`src/rtl/voice_pkg.sv`:
```
// Shared constants and types for the voice-command path.
// Holds the sample format (SAMPLE_W, PACK) used by both the capture front end
// and the recorder/comparator control stage, the default PDM timing and the
// capture FSM state type. Also provides the sample saturation helper.
package voice_pkg;

  localparam int SAMPLE_FREQ     = 10000;
  localparam int CLK_DIV_DEFAULT = 42;
  localparam int DECIM_DEFAULT   = 240;
  localparam int SAMPLE_W        = 8;
  localparam int PACK            = 4;

  localparam int unsigned SAMPLE_MAX = (32'd1 << SAMPLE_W) - 32'd1;

  typedef enum logic [1:0] {
    IDLE  = 2'd0,
    ACCUM = 2'd1,
    EMIT  = 2'd2
  } capture_state_t;

  // Clamp a ones count to the largest value a sample lane can hold.
  function automatic logic [SAMPLE_W-1:0] sat_sample(input int unsigned ones);
    if (ones > SAMPLE_MAX) begin
      sat_sample = SAMPLE_W'(SAMPLE_MAX);
    end else begin
      sat_sample = SAMPLE_W'(ones);
    end
  endfunction

endpackage

```
`src/rtl/pdm_clkgen.sv`:
```
// PDM microphone clock generator.
// A free-running counter 0..CLK_DIV-1 produces a 50% duty mic_clk (high for
// the upper half of the count) and a one-cycle tick marking the mic_clk rising
// edge. It runs whenever rst is low, independent of capture enable.
// Ports:
//   clk     in   system clock
//   rst     in   asynchronous active-high reset
//   mic_clk out  PDM clock to the microphone (registered)
//   tick    out  one-cycle pulse in the cycle mic_clk goes high (registered)
module pdm_clkgen
  import voice_pkg::*;
#(
  parameter int CLK_DIV = CLK_DIV_DEFAULT
) (
  input  logic clk,
  input  logic rst,
  output logic mic_clk,
  output logic tick
);

  localparam int CW = $clog2(CLK_DIV);
  localparam logic [CW-1:0] HALF = CW'(CLK_DIV / 2);
  localparam logic [CW-1:0] LAST = CW'(CLK_DIV - 1);

  logic [CW-1:0] count;
  logic [CW-1:0] count_next;

  // Next divider count with wrap at CLK_DIV-1.
  always_comb begin
    if (count == LAST) begin
      count_next = '0;
    end else begin
      count_next = count + CW'(1);
    end
  end

  // Divider state; outputs are decoded from the next count so they line up
  // with the count value held in the same cycle.
  always_ff @(posedge clk or posedge rst) begin
    if (rst) begin
      count   <= '0;
      mic_clk <= 1'b0;
      tick    <= 1'b0;
    end else begin
      count   <= count_next;
      mic_clk <= (count_next >= HALF);
      tick    <= (count_next == HALF);
    end
  end

endmodule

```
`src/rtl/pdm_capture.sv`:
```
// PDM capture front end: mic clock generation, 2-flop synchronisation of the
// mic stream, ones-count decimation over DECIM mic clocks into SAMPLE_W-bit
// samples, and packing of PACK samples (lane 0 in the LSBs) into one word.
// Ports:
//   clk           in   system clock
//   rst           in   asynchronous active-high reset
//   en            in   capture enable from the control stage
//   mic_data      in   raw PDM data, asynchronous to clk
//   mic_clk       out  PDM clock to the microphone
//   mic_lrsel     out  channel select, tied low (data valid at mic_clk rise)
//   word          out  packed samples, held until the next emission
//   word_valid    out  one-cycle strobe, word valid in this cycle
//   sample_strobe out  one-cycle pulse per completed sample
module pdm_capture
  import voice_pkg::*;
#(
  parameter int CLK_DIV = CLK_DIV_DEFAULT,
  parameter int DECIM   = DECIM_DEFAULT
) (
  input  logic                     clk,
  input  logic                     rst,
  input  logic                     en,
  input  logic                     mic_data,
  output logic                     mic_clk,
  output logic                     mic_lrsel,
  output logic [PACK*SAMPLE_W-1:0] word,
  output logic                     word_valid,
  output logic                     sample_strobe
);

  localparam int AW = $clog2(DECIM + 1);
  localparam int TW = (DECIM > 1) ? $clog2(DECIM) : 1;
  localparam int PW = (PACK > 1) ? $clog2(PACK) : 1;
  localparam logic [TW-1:0] TICK_LAST = TW'(DECIM - 1);
  localparam logic [PW-1:0] LANE_LAST = PW'(PACK - 1);

  logic tick;
  logic sync1;
  logic sync2;

  capture_state_t state;
  logic [AW-1:0] ones;
  logic [TW-1:0] tick_cnt;
  logic [PW-1:0] pack_idx;
  logic [PACK-1:0][SAMPLE_W-1:0] lanes;
  logic [PACK-1:0][SAMPLE_W-1:0] lanes_next;

  logic [AW-1:0]       ones_sum;
  logic [SAMPLE_W-1:0] sample_val;

  pdm_clkgen #(.CLK_DIV(CLK_DIV)) u_clkgen (
    .clk     (clk),
    .rst     (rst),
    .mic_clk (mic_clk),
    .tick    (tick)
  );

  assign mic_lrsel = 1'b0;

  // The bit being counted is included in the closing sample, hence the sum.
  assign ones_sum   = ones + AW'(sync2);
  assign sample_val = sat_sample(32'(ones_sum));

  // Lane set with the current sample dropped into lane pack_idx.
  always_comb begin
    lanes_next           = lanes;
    lanes_next[pack_idx] = sample_val;
  end

  // Two-flop synchroniser for the asynchronous mic stream.
  always_ff @(posedge clk or posedge rst) begin
    if (rst) begin
      sync1 <= 1'b0;
      sync2 <= 1'b0;
    end else begin
      sync1 <= mic_data;
      sync2 <= sync1;
    end
  end

  // Capture FSM with accumulator, packer and registered strobes.
  always_ff @(posedge clk or posedge rst) begin
    if (rst) begin
      state         <= IDLE;
      ones          <= '0;
      tick_cnt      <= '0;
      pack_idx      <= '0;
      lanes         <= '0;
      word          <= '0;
      word_valid    <= 1'b0;
      sample_strobe <= 1'b0;
    end else begin
      word_valid    <= 1'b0;
      sample_strobe <= 1'b0;
      case (state)
        IDLE: begin
          ones     <= '0;
          tick_cnt <= '0;
          pack_idx <= '0;
          lanes    <= '0;
          if (en) begin
            state <= ACCUM;
          end else begin
            state <= IDLE;
          end
        end
        ACCUM: begin
          if (!en) begin
            // Abandon the partial window and any partially filled lanes.
            ones     <= '0;
            tick_cnt <= '0;
            pack_idx <= '0;
            lanes    <= '0;
            state    <= IDLE;
          end else if (tick) begin
            if (tick_cnt == TICK_LAST) begin
              lanes         <= lanes_next;
              ones          <= '0;
              tick_cnt      <= '0;
              sample_strobe <= 1'b1;
              if (pack_idx == LANE_LAST) begin
                word       <= lanes_next;
                word_valid <= 1'b1;
                pack_idx   <= '0;
                state      <= EMIT;
              end else begin
                pack_idx <= pack_idx + PW'(1);
              end
            end else begin
              ones     <= ones_sum;
              tick_cnt <= tick_cnt + TW'(1);
            end
          end else begin
            state <= ACCUM;
          end
        end
        EMIT: begin
          // The word is already registered, so dropping en here loses nothing.
          if (en) begin
            state <= ACCUM;
          end else begin
            state <= IDLE;
          end
        end
        default: begin
          ones     <= '0;
          tick_cnt <= '0;
          pack_idx <= '0;
          lanes    <= '0;
          state    <= IDLE;
        end
      endcase
    end
  end

endmodule

```
`config.mk`:
```
export PLATFORM = ihp-sg13g2
export DESIGN_NAME = pdm_capture
export DESIGN_NICKNAME = d
export VERILOG_FILES = /design/src/rtl/voice_pkg.sv /design/src/rtl/pdm_clkgen.sv /design/src/rtl/pdm_capture.sv
export SDC_FILE = /design/constraint.sdc
export NUM_CORES = 1
export LEC_CHECK = 0
export ABC_AREA = 1
export BUFFER_PORTS_ARGS = -buffer_cell sg13g2_buf_2
export CAP_MARGIN = 10
export CORE_MARGIN = 20
export CORE_UTILIZATION = 30
export CTS_BUF_LIST = sg13g2_buf_16
export CTS_CLUSTER_DIAMETER = 80
export CTS_CLUSTER_SIZE = 4
export DETAILED_ROUTE_END_ITERATION = 8
export SLEW_MARGIN = 5
export SYNTH_ARGS = -nofsm -noshare
export SYNTH_HDL_FRONTEND = slang
export SYNTH_SLANG_ARGS = --single-unit
```
`constraint.sdc`:
```
create_clock -name clk -period 2.6 [get_ports clk]
set_clock_uncertainty 0.05 [all_clocks]
set_input_delay 0.13 -clock clk [delete_from_list [all_inputs] [get_ports clk]]
set_output_delay 0.13 -clock clk [all_outputs]
set_load 0.01 [all_outputs]
```
==> Word-level counts from Yosys, hierarchy flattened <==
Cells that the tools add are included.
{ "totals": {"ff_bits": 96, "latchBits": 0, "mem_bits_rw": 0, "mem_bits_ro": 0, "input_bits": 4, "output_inout_bits": 36, "elab_cells": 77, "mem_count": 0} }
{ "classes": {"add_sub_neg": 4, "mul": 0, "div": 0, "order_cmp": 3, "eq_ne": 10, "shift": 0, "n_mux": 36, "bitwise_logic": 1, "n_reduce_logical": 7} }
{ "ops": {"columns": ["op", "n"], "rows": [
  ["32-bit 2-to-1 mux", 3],
  ["32-bit one-hot mux with 2 select lines", 1],
  ["8-bit 2-to-1 mux", 7],
  ["32-bit bitwise mux", 1],
  ["8-bit one-hot mux with 2 select lines", 2],
  ["8-bit demux with 2-bit select", 1],
  ["2-bit 2-to-1 mux", 8],
  ["1-bit 2-to-1 mux", 10],
  ["8-bit by 1-bit adder with 8-bit output", 1],
  ["8-bit by 1-bit adder with 8-bit output (second input constant)", 1],
  ["8-bit equality test (second input constant)", 1],
  ["4-bit != test (second input constant)", 2],
  ["2-bit one-hot mux with 2 select lines", 2],
  ["6-bit by 1-bit adder with 6-bit output (second input constant)", 1],
  ["6-bit by 5-bit equality test with 1-bit output (second input constant)", 1],
  ["6-bit equality test (second input constant)", 1],
  ["6-bit by 5-bit >= comparator with 1-bit output (second input constant)", 1],
  ["6-bit 2-to-1 mux", 1],
  ["5-bit AND reduction", 1],
  ["2-bit equality test (second input constant)", 2],
  ["2-bit AND reduction", 2],
  ["2-bit by 3-bit less-than comparator with 1-bit output (second input constant)", 1],
  ["3-bit by 2-bit != test with 1-bit output (second input constant)", 1],
  ["3-bit != test (second input constant)", 1],
  ["other kinds (8)", 8]
]} }

==> Logic depth before layout (Yosys ltp) <==
Gate-level depths: netlist of the first run.
{ "depth": {"ltp_word": 9, "mapped_depth": 9, "depth_no_buf": 9} }

==> Modules after synthesis <==
Synthesis of the first run repeated with hierarchy kept, for this count alone.
{ "hier_totals": {"hier_cells": 436, "area_unflattened_um2": 7208.6} }
{ "by_module_without_submodules": {"columns": ["module", "n_inst", "cells_per_inst", "area_each_um2", "seq_area_each_um2"], "rows": [
  ["pdm_capture", 1, 396, 6526.4, 3919.1],
  ["pdm_clkgen", 1, 40, 682.2, 391.9]
]} }

==> Worst setup path before layout of the first run <==
Ideal clock, no wire load.
{ "synth_path": {"kind": "register -> register", "from": "reg tick_cnt[1]", "to": "reg word[12]", "setup_time_ps": 124, "t_arrival_ps": 1165, "required_ps": 2426, "path_slack_ps": 1260, "path_stages_with_launch": 9, "n_path_buf": 2, "synth_period_minus_slack_ps": 1340, "cell_sequence": "dfrbpq_1 -> nand3_1 -> nor2_1 -> nand4_1 -> nor3_1 -> buf_2 -> buf_2 -> nor2_1 -> a21oi_1"} }
{ "synth_between": {"elab_chain_cells": 2} }
{ "synth_lines": {"columns": ["element", "line_no", "text"], "rows": [
  ["start: declaration", "pdm_capture.sv:43", "logic [TW-1:0] tick_cnt;"],
  ["start signal: assignment", "pdm_capture.sv:131", "tick_cnt <= tick_cnt + TW'(1);"],
  ["8-bit equality test", "pdm_capture.sv:116", "if (tick_cnt == TICK_LAST) begin"],
  ["5-bit AND reduction (no source line)", null, null],
  ["end signal: assignment", "pdm_capture.sv:122", "word <= lanes_next;"],
  ["end: declaration", "pdm_capture.sv:26", "output logic [PACK*SAMPLE_W-1:0] word,"]
]} }
No other way between the ends.
A chain may end at the register's enable or synchronous reset.

==> Worst setup path in the final report of the first run <==
{ "layout_path": {"from": "reg tick_cnt[1]", "to": "reg word[17]"} }
The elaborated chain is that of the path after synthesis.

==> results of run 1 <==
==> metrics by stage <==
step | power, W | instance area, um2 | hold WS (ps) | cells | utilization
2_1_floorplan | 0.00220 | 7080 | 112 | 430 | -
3_3_place_gp | 0.00228 | 7540 | 140 | 486 | 0.334
3_5_place_dp | 0.00229 | 7540 | 145 | 486 | 0.334
4_1_cts | 0.00367 | 8380 | 78.5 | 512 | 0.371
5_1_grt | 0.00378 | 8380 | 85.1 | 512 | 0.371
6_report | 0.00365 | 8380 | 91.9 | 512 | 0.371
==> sequential cells by signal, indices dropped and copies added (netlist names) <==
| signal | flops |
|---|---|
| word | 32 |
| lanes | 24 |
| ones | 8 |
| tick_cnt | 8 |
| u_clkgen.count | 6 |
| pack_idx | 2 |
| state | 2 |
| sample_strobe | 1 |
| sync1 | 1 |
| sync2 | 1 |
| u_clkgen.mic_clk | 1 |
| u_clkgen.tick | 1 |
| word_valid | 1 |
==> synth_stat cells <==
cell,n,area share
nand3b_1,2,0.0036
buf_4,1,0.0020
and2_1,1,0.0013
tielo,1,0.0010
a22oi_1,3,0.0046
nand4_1,7,0.011
o21ai_1,54,0.069
mux2_1,3,0.0077
xor2_1,1,0.0020
nor4_1,1,0.0015
nor3_2,1,0.0023
buf_1,10,0.010
a21oi_1,33,0.042
nor2_1,45,0.046
nand3_1,19,0.024
nand2b_1,7,0.0090
nor3_1,7,0.0090
nor2b_1,2,0.0026
inv_1,51,0.039
inv_2,2,0.0020
dfrbpq_1,88,0.61
buf_2,5,0.0064
and3_1,2,0.0036
nand2_1,78,0.080
nor2_2,1,0.0015
nand2_2,2,0.0031
xnor2_1,3,0.0061
==> routing by layer <==
| metal | routed length, um | share of wire | up-vias | global-route usage |
|---|---|---|---|---|
| Metal1 | - | - | 1620 | - |
| Metal2 | 6420 | 0.52 | 1383 | 0.112 |
| Metal3 | 5730 | 0.46 | 57 | 0.0793 |
| Metal4 | 244 | 0.020 | 0 | 0 |
| Metal5 | 0 | 0 | - | 0 |
==> final timing paths <==
check                           endpoint
worst max register to register  word[17]
max in group asynchronous        word[2]
worst min-delay path            state[0]
min in group asynchronous          sync1
worst max-delay path            word[17]
worst min register to register     sync2
==> cell type report <==
| cell class | count | area, um2 | area share |
|---|---|---|---|
| clock buffers | 17 | 771 | 0.0921 |
| clock inverters | 8 | 43.5 | 0.00520 |
| inverters | 53 | 292 | 0.0349 |
| multi-input cells | 272 | 2340 | 0.279 |
| flip-flops and latches | 88 | 4310 | 0.515 |
| tie cells | 1 | 7.26 | 0.000867 |
| repair buffers | 73 | 610 | 0.0728 |
==> power by group through the flow <==
stage	Sequential, W	Clock, W	Combinational, W
finish	0.00195	0.00137	0.000326
global route	0.00196	0.00144	0.000380
global placement	0.00197	0	0.000315
detailed placement	0.00197	0	0.000324
floorplan	0.00196	0	0.000239
CTS	0.00195	0.00139	0.000327
==> kinds of logic after synthesis <==
kind of cell,share of synthesized area
buf+inv,0.0599
xor+xnor,0.00820
flops,0.609
mux,0.00768
simple gates,0.199
compound gates,0.116
other cells,0.00102
==> critical path: cells and delay by family (launching register included) <==
family,cells,cell delay [ps]
flops,1,200
compound gates,1,80
simple gates,5,1090
buf+inv,2,410
==> what timing repair did <==
action                                 CTS  global route
endpoints found under the hold margin    1             0
hold buffers                             1             0
setup buffers                            0             0
==> results.sh, run 1 <==
export IMPL_reg2reg_setup_slack_ps=630
export IMPL_overflow=0
export IMPL_netlist_area_um2=7080
export IMPL_clk_latency_ps=220
export IMPL_yosys_warnings=1
export IMPL_die_w_um=194
export IMPL_outcome="complete, but fails checks"
export IMPL_worstSetupPathType="flop to flop"
export IMPL_vias_per_cell=5.98
export IMPL_setup_slack_ps=633
export IMPL_nWellTaps=0
export IMPL_yosys_cell_types_count=27
export IMPL_h_tree_depth=4
export IMPL_finalWeightedCongestion=0.492
export IMPL_r2r_start="tick_cnt[1]"
export IMPL_relSlewSlack=0.824
export IMPL_clkSlewWorstSetupHoldPaths_ps=20
export IMPL_boundaryPins=40
export IMPL_power_frac_seq=0.535
export IMPL_synthesis_nets=434
export IMPL_start_kind="flop"
export IMPL_die_y_um=194
export IMPL_slowest_stage="nor3_1"
export IMPL_p_int_w=0.00297
export IMPL_layout_common_cells="dfrbpq_1, nand2_1, inv_1"
export IMPL_drcViolationCount=0
export IMPL_comb_power_share=0.089
export IMPL_grt_pass1_vias=3123
export IMPL_slew_violations=0
export IMPL_rsz0062_at_grt="false"
export IMPL_maxCapViolCount=0
export IMPL_portBuffers=38
export IMPL_nNetsFinal=510
export IMPL_startpoint="tick_cnt[1]"
export IMPL_hold_path_depth=3
export IMPL_cp_slowest_stage_delay_ps=450
export IMPL_critPathMaxFanout=8
export IMPL_hold_path_class="input pin to flop"
export IMPL_reg2regPathDepth=8
export IMPL_finalSetupTns_ps=0
export IMPL_grt_first_pass_wirelength_mm=20.0
export IMPL_antenna_cells=0
export IMPL_p_leak_nw=938
export IMPL_swShare=0.187
export IMPL_ys_seq_area_frac=0.609
export IMPL_p_per_area_nw_per_um2=436
export IMPL_area_delta_synth_final_pct=18.2
export IMPL_dpl_hpwl_mm=9.38
export IMPL_place_ws_ps=643
export IMPL_cts_tree="built"
export IMPL_die_area_um2=37500
export IMPL_antenna_left=0
export IMPL_avgSynthCellArea_um2=16.5
export IMPL_ys_seq_elements=88
export IMPL_nFillCells=1407
export IMPL_routedWlPerCell_um=24.2
export IMPL_critPathArrivalTime_ps=2000
export IMPL_drtIter0Drc=94
export IMPL_failed_checks="fanout limit"
export IMPL_pwr_share_clk=0.376
export IMPL_finalSetupViolCount=0
export IMPL_cts_resized=0
export IMPL_grt_usage=0.0470
export IMPL_clock_sinks=88
export IMPL_final_common_cell="dfrbpq_1"
export IMPL_start_util=0.314
export IMPL_clockRootBuffer="buf_16"
export IMPL_ir_drop_v=0.0210
export IMPL_switching_power_w=0.000684
export IMPL_cp_cell_sequence="nand3_1, nor2_1, nand4_1, nor3_1, buf_1, buf_1, nor2_1, a21oi_1"
export IMPL_coreArea_um2=22600
export IMPL_rows=39
export IMPL_drt_pass1_iter_count=4
export IMPL_routed_wl_mm=12.4
export IMPL_fin_crit_sh=0.756
export IMPL_clock_fmax_ghz=0.508
export IMPL_worst_slew_pin_slew_ps=442
export IMPL_numCtsBuffers=17
export IMPL_drv_fanout=1
export IMPL_min_from="en"
export IMPL_synthCells=430
export IMPL_vias=3060
export IMPL_fin_crit_ps=1970
export IMPL_required_ps=2640
export IMPL_grt_start_max_net_pins=17
export IMPL_hold_viol_final=0
export IMPL_cp_end_kind="flop"
export IMPL_final_layout_size_suffix_gt1_frac=0.121
export IMPL_clock_tree_buffer_depth=2
export IMPL_antenna_found_initial=0
No activity file was read; power rests on OpenSTA's default activity.
==> inputs of run 2 (changes only) <==
Clock period 2.6 ns to 1.6 ns, I/O delays scaled along.
==> run 2 against run 1 <==
The flow still finishes with violations (fanout limit); sequential share of layout area decreased by 1.0 points; critical endpoint is now word[10]; largest power group unchanged; sequential cell count is the same; sequential power grew 63%; wire length rose by 3.5%; final cell count is 3.1% higher.
==> results.sh, run 2 (synthesis gave the netlist of run 1 again) <==
export IMPL_rows=39
export IMPL_reg2regPathDepth=7
export IMPL_antenna_found_initial=0
export IMPL_cts_tree="built"
export IMPL_nFillCells=1412
export IMPL_nNetsFinal=526
export IMPL_hold_path_depth=3
export IMPL_routedWlPerCell_um=24.3
export IMPL_final_common_cell="dfrbpq_1"
export IMPL_failed_checks="fanout limit"
export IMPL_worstSetupPathType="flop to flop"
export IMPL_seq_area_um2=4310
export IMPL_overflow=0
export IMPL_h_tree_depth=4
export IMPL_nWellTaps=0
export IMPL_reg_top3="word x32, lanes x24"
export IMPL_metal2_length_mm=6.75
export IMPL_cp_end_kind="flop"
export IMPL_worst_slew_pin_slew_ps=399
export IMPL_die_area_um2=37500
export IMPL_antenna_cells=0
export IMPL_drcViolationCount=0
export IMPL_drtIter0Drc=118
export IMPL_die_y_um=194
export IMPL_r2r_end="word[10]"
export IMPL_multi_input_area_um2=2350
export IMPL_required_ps=1650
export IMPL_holdPathEnd="state[0]"
export IMPL_dr_wl_metal4_um=255
export IMPL_finalSetupViolCount=0
export IMPL_finalWeightedCongestion=0.488
export IMPL_clock_tree_buffer_depth=2
export IMPL_clk_latency_ps=210
export IMPL_slew_violations=0
export IMPL_start_util=0.314
export IMPL_reg2reg_setup_slack_ps=110
export IMPL_largest_register="word"
export IMPL_cp_cell_sequence="nand3_1, nor2_2, nand4_1, buf_1, nor3_2, buf_2, mux2_1"
export IMPL_postPlaceCellArea_um2=7660
export IMPL_area_delta_synth_final_pct=20.6
export IMPL_numCtsBuffers=17
export IMPL_dpl_hpwl_mm=9.89
export IMPL_r2r_start="tick_cnt[1]"
export IMPL_hold_viol_final=0
export IMPL_holdWs_ps=50.1
export IMPL_fin_crit_ps=1490
export IMPL_grt_usage=0.0478
export IMPL_layout_common_cells="dfrbpq_1, nand2_1, inv_1"
export IMPL_outcome="complete, but fails checks"
export IMPL_slowest_stage="nand4_1"
export IMPL_grt_pass1_vias=3181
export IMPL_p_per_area_nw_per_um2=700
export IMPL_clockRootBuffer="buf_16"
export IMPL_clkSlewWorstSetupHoldPaths_ps=20
export IMPL_critPathMaxFanout=7
export IMPL_clock_sinks=88
export IMPL_wl_metal3_mm=5.83
export IMPL_antenna_left=0
export IMPL_boundaryPins=40
export IMPL_vias_per_cell=5.89
export IMPL_maxCapViolCount=0
export IMPL_grt_start_max_net_pins=17
export IMPL_cp_slowest_stage_delay_ps=230
export IMPL_clock_fmax_ghz=0.670
export IMPL_coreArea_um2=22600
export IMPL_final_layout_size_suffix_gt1_frac=0.140
export IMPL_drt_pass1_iter_count=6
export IMPL_critPathArrivalTime_ps=1540
export IMPL_largest_reg_flops=32
export IMPL_vias=3112
export IMPL_start_kind="flop"
export IMPL_design_area_um2=8540
export IMPL_routed_wl_mm=12.8
export IMPL_fin_crit_sh=0.932
export IMPL_drv_fanout=1
export IMPL_hold_path_class="input pin to flop"
export IMPL_relSlewSlack=0.841
export IMPL_p_leak_nw=925
export IMPL_ir_drop_v=0.00905
export IMPL_min_from="en"
export IMPL_grt_first_pass_wirelength_mm=20.3
export IMPL_die_w_um=194
export IMPL_portBuffers=38
-- run 2: changes by cell type in the layout (fill, tap and decap cells not counted), sizes merged --
cell / previous run / this run
buf: 89 / 105
-- run 2: layer usage --
layer | track usage | share of wire | vias up
Metal1 | - | - | 1658
Metal2 | 0.117 | 0.53 | 1422
Metal3 | 0.0785 | 0.45 | 32
Metal4 | 0 | 0.020 | 0
Metal5 | 0 | 0 | -
-- run 2: worst max-delay path: cells and delay by family (launching register included) --
family	cells	cell delay (ps)
buffers and inverters	2	320
flip-flops	1	210
multiplexers	1	170
AND/OR/NAND/NOR	4	610
-- run 2: timing repair --
item,in CTS,in global routing
setup buffers,0,3
endpoints found under the hold margin,1,0
gates resized for setup,1,8
cloned,0,0
pin swaps,0,3
endpoints found under the setup margin,11,38
hold buffers,1,0
-- run 2: stage by stage --
stage	setup WS, ps	power, W	cells	setup TNS (ps)	util
6_report	108	0.00598	528	0	0.378
3_5_place_dp	-14.8	0.00376	499	-30.8	0.339
3_3_place_gp	53.3	0.00375	499	0	0.339
4_1_cts	21.5	0.00602	525	0	0.376
5_1_grt	-2.43	0.00617	528	-2.43	0.378
2_1_floorplan	260	0.00357	430	0	-
-- run 2: where the power goes --
group / internal (W) / switching, W
Sequential: 0.00313 / 0.0000495
Combinational: 0.000181 / 0.000395
Clock: 0.00155 / 0.000681
Total: 0.00485 / 0.00113
-- run 2: worst max path at each step --
stage,startpoint,to,slack (ps),cells past startpoint
6_report,tick_cnt[1],word[10],110,7
5_1_grt,tick_cnt[1],word[14],-2,8
4_1_cts,tick_cnt[1],word[0],20,8
3_5_place_dp,tick_cnt[1],word[0],-10,8
3_3_place_gp,state[1],word[4],50,8
2_1_floorplan,tick_cnt[1],word[12],260,8
-- run 2: area by class of cell --
type / instances / share of cell area
Sequential cell: 88 / 0.505
Multi-Input combinational cell: 272 / 0.275
Clock buffer: 17 / 0.0903
Timing Repair Buffer: 89 / 0.0892
Inverter: 53 / 0.0344
Clock inverter: 8 / 0.00510
Tie cell: 1 / 0.000850
==> inputs of run 3 (changes only) <==
Clock period 1.6 ns to 1.7 ns, I/O delays scaled along.
==> run 3 against run 2 <==
The flow still finishes with violations (fanout limit); core utilization fell by 0.10 points; worst hold slack improved by 1.4 ps; sequential power fell by 6%; register-to-register slack improved by 90 ps; clock power fell by 6%; sequential cell count did not move; non-clock buffer count fell by 1; wire length fell by 1.5%; final cell count fell by 0.19%; critical path type unchanged; critical endpoint is now word[4]; highest routed layer unchanged.
==> results.sh, run 3 (synthesis gave the netlist of run 1 again) <==
export IMPL_outcome="complete, but fails checks"
export IMPL_failed_checks="fanout limit"
export IMPL_antenna_found_initial=0
export IMPL_hold_path_class="input pin to async pin"
export IMPL_die_w_um=194
export IMPL_finalWeightedCongestion=0.487
export IMPL_rsz0062_at_grt="false"
export IMPL_area_delta_synth_final_pct=20.2
export IMPL_fin_crit_ps=1500
export IMPL_numCtsBuffers=17
export IMPL_dpl_hpwl_mm=9.42
export IMPL_largest_reg_flops=32
export IMPL_overflow=0
export IMPL_rows=39
export IMPL_seq_area_um2=4310
export IMPL_finalSetupTns_ps=0
export IMPL_nWellTaps=0
export IMPL_grt_pass1_vias=3292
export IMPL_portBuffers=38
export IMPL_multi_input_area_um2=2340
export IMPL_maxCapViolCount=0
export IMPL_start_kind="flop"
export IMPL_finalSetupViolCount=0
export IMPL_cp_end_kind="flop"
export IMPL_h_tree_depth=4
export IMPL_drcViolationCount=0
export IMPL_hold_viol_final=0
export IMPL_metal2_length_mm=6.41
export IMPL_die_y_um=194
export IMPL_die_area_um2=37500
export IMPL_clock_fmax_ghz=0.666
export IMPL_clock_sinks=88
export IMPL_routedWlPerCell_um=24.0
export IMPL_ir_drop_v=0.00448
export IMPL_dp_cells=493
export IMPL_clock_tree_buffer_depth=2
export IMPL_drt_pass1_iter_count=4
export IMPL_clockRootBuffer="buf_16"
export IMPL_grt_first_pass_wirelength_mm=20.2
export IMPL_grt_start_max_net_pins=17
export IMPL_grt_usage=0.0471
export IMPL_nNetsFinal=525
export IMPL_vias_per_cell=6.02
export IMPL_drv_fanout=1
export IMPL_routed_wl_mm=12.6
export IMPL_critPathArrivalTime_ps=1540
export IMPL_critPathMaxFanout=7
export IMPL_worst_slew_pin_slew_ps=376
export IMPL_fin_crit_sh=0.884
export IMPL_p_leak_nw=929
export IMPL_clkSlewWorstSetupHoldPaths_ps=30
export IMPL_reg_top3="word x32, lanes x24"
export IMPL_vias=3173
export IMPL_antenna_left=0
export IMPL_final_layout_size_suffix_gt1_frac=0.135
export IMPL_coreArea_um2=22600
export IMPL_clk_latency_ps=210
export IMPL_fin_cells=527
export IMPL_required_ps=1740
export IMPL_dr_wl_metal4_um=303
export IMPL_boundaryPins=40
export IMPL_cts_tree="built"
export IMPL_fin_util=0.377
export IMPL_p_per_area_nw_per_um2=659
export IMPL_wl_metal3_mm=5.93
export IMPL_layout_common_cells="dfrbpq_1, nand2_1, inv_1"
export IMPL_worstSetupPathType="flop to flop"
export IMPL_relSlewSlack=0.850
export IMPL_slew_violations=0
export IMPL_start_util=0.314
export IMPL_largest_register="word"
export IMPL_final_common_cell="dfrbpq_1"
export IMPL_nFillCells=1414
export IMPL_antenna_cells=0
export IMPL_drtIter0Drc=157
run 3: cell types whose count changed in the layout (fill, tap and decap cells not counted), sizes merged:
cell  change
buf       -1
run 3: path summary, 6_finish.rpt:
kind / startpoint / to / slack (ps) / cells after the start
setup / recovery: tick_cnt[1] / word[4] / 200 / 8
hold / removal: rst / sync1 / 50 / 2
setup reg to reg: tick_cnt[1] / word[4] / 200 / 8
hold reg to reg: sync1 / sync2 / 140 / 0
max in group asynchronous: rst / tick_cnt[3] / 1030 / 4
min in group clk: en / state[0] / 50 / 3
run 3: cell type report:
class                      instances  share of cell area
timing repair buffer              88              0.0876
sequential                        88               0.506
inverter                          53              0.0345
tie                                1            0.000852
clock inverter                     8             0.00511
multi-input combinational        272               0.275
clock buffer                      17              0.0905
run 3: critical path, stage by stage, from the launching register on:
cell,delay (ps)
dfrbpq_1,210
nand3_1,130
nor2_2,100
nand4_1,240
nor3_1,180
buf_2,180
buf_1,160
nor2_1,60
a21oi_1,70
run 3: timing repair:
item / 4_1_cts / 5_1_grt
hold buffers: 1 / 0
setup buffers: 0 / 8
endpoints found under the setup margin: 0 / 32
resized for setup: 0 / 3
endpoints found under the hold margin: 1 / 0
run 3: power breakdown:
group          internal [W]  total [W]  switching [W]
logic              0.000157   0.000527       0.000370
clock network       0.00146    0.00210       0.000641
registers           0.00294    0.00299      0.0000483
run 3: routing by layer:
| metal | vias to the layer above | global-route usage | share of wire |
|---|---|---|---|
| Metal1 | 1658 | - | - |
| Metal2 | 1443 | 0.111 | 0.51 |
| Metal3 | 72 | 0.0807 | 0.47 |
| Metal4 | 0 | 0 | 0.024 |
| Metal5 | - | 0 | 0 |
run 3: metrics by stage:
step                hold slack (ps)  power [W]  area, um2  setup slack [ps]
CTS                            40.0    0.00563       8450              89.0
finish                         51.5    0.00561       8520               198
global placement                129    0.00351       7620               124
floorplan                      67.2    0.00336       7090               360
detailed placement              129    0.00352       7620              89.7
global route                   52.4    0.00581       8520              21.0
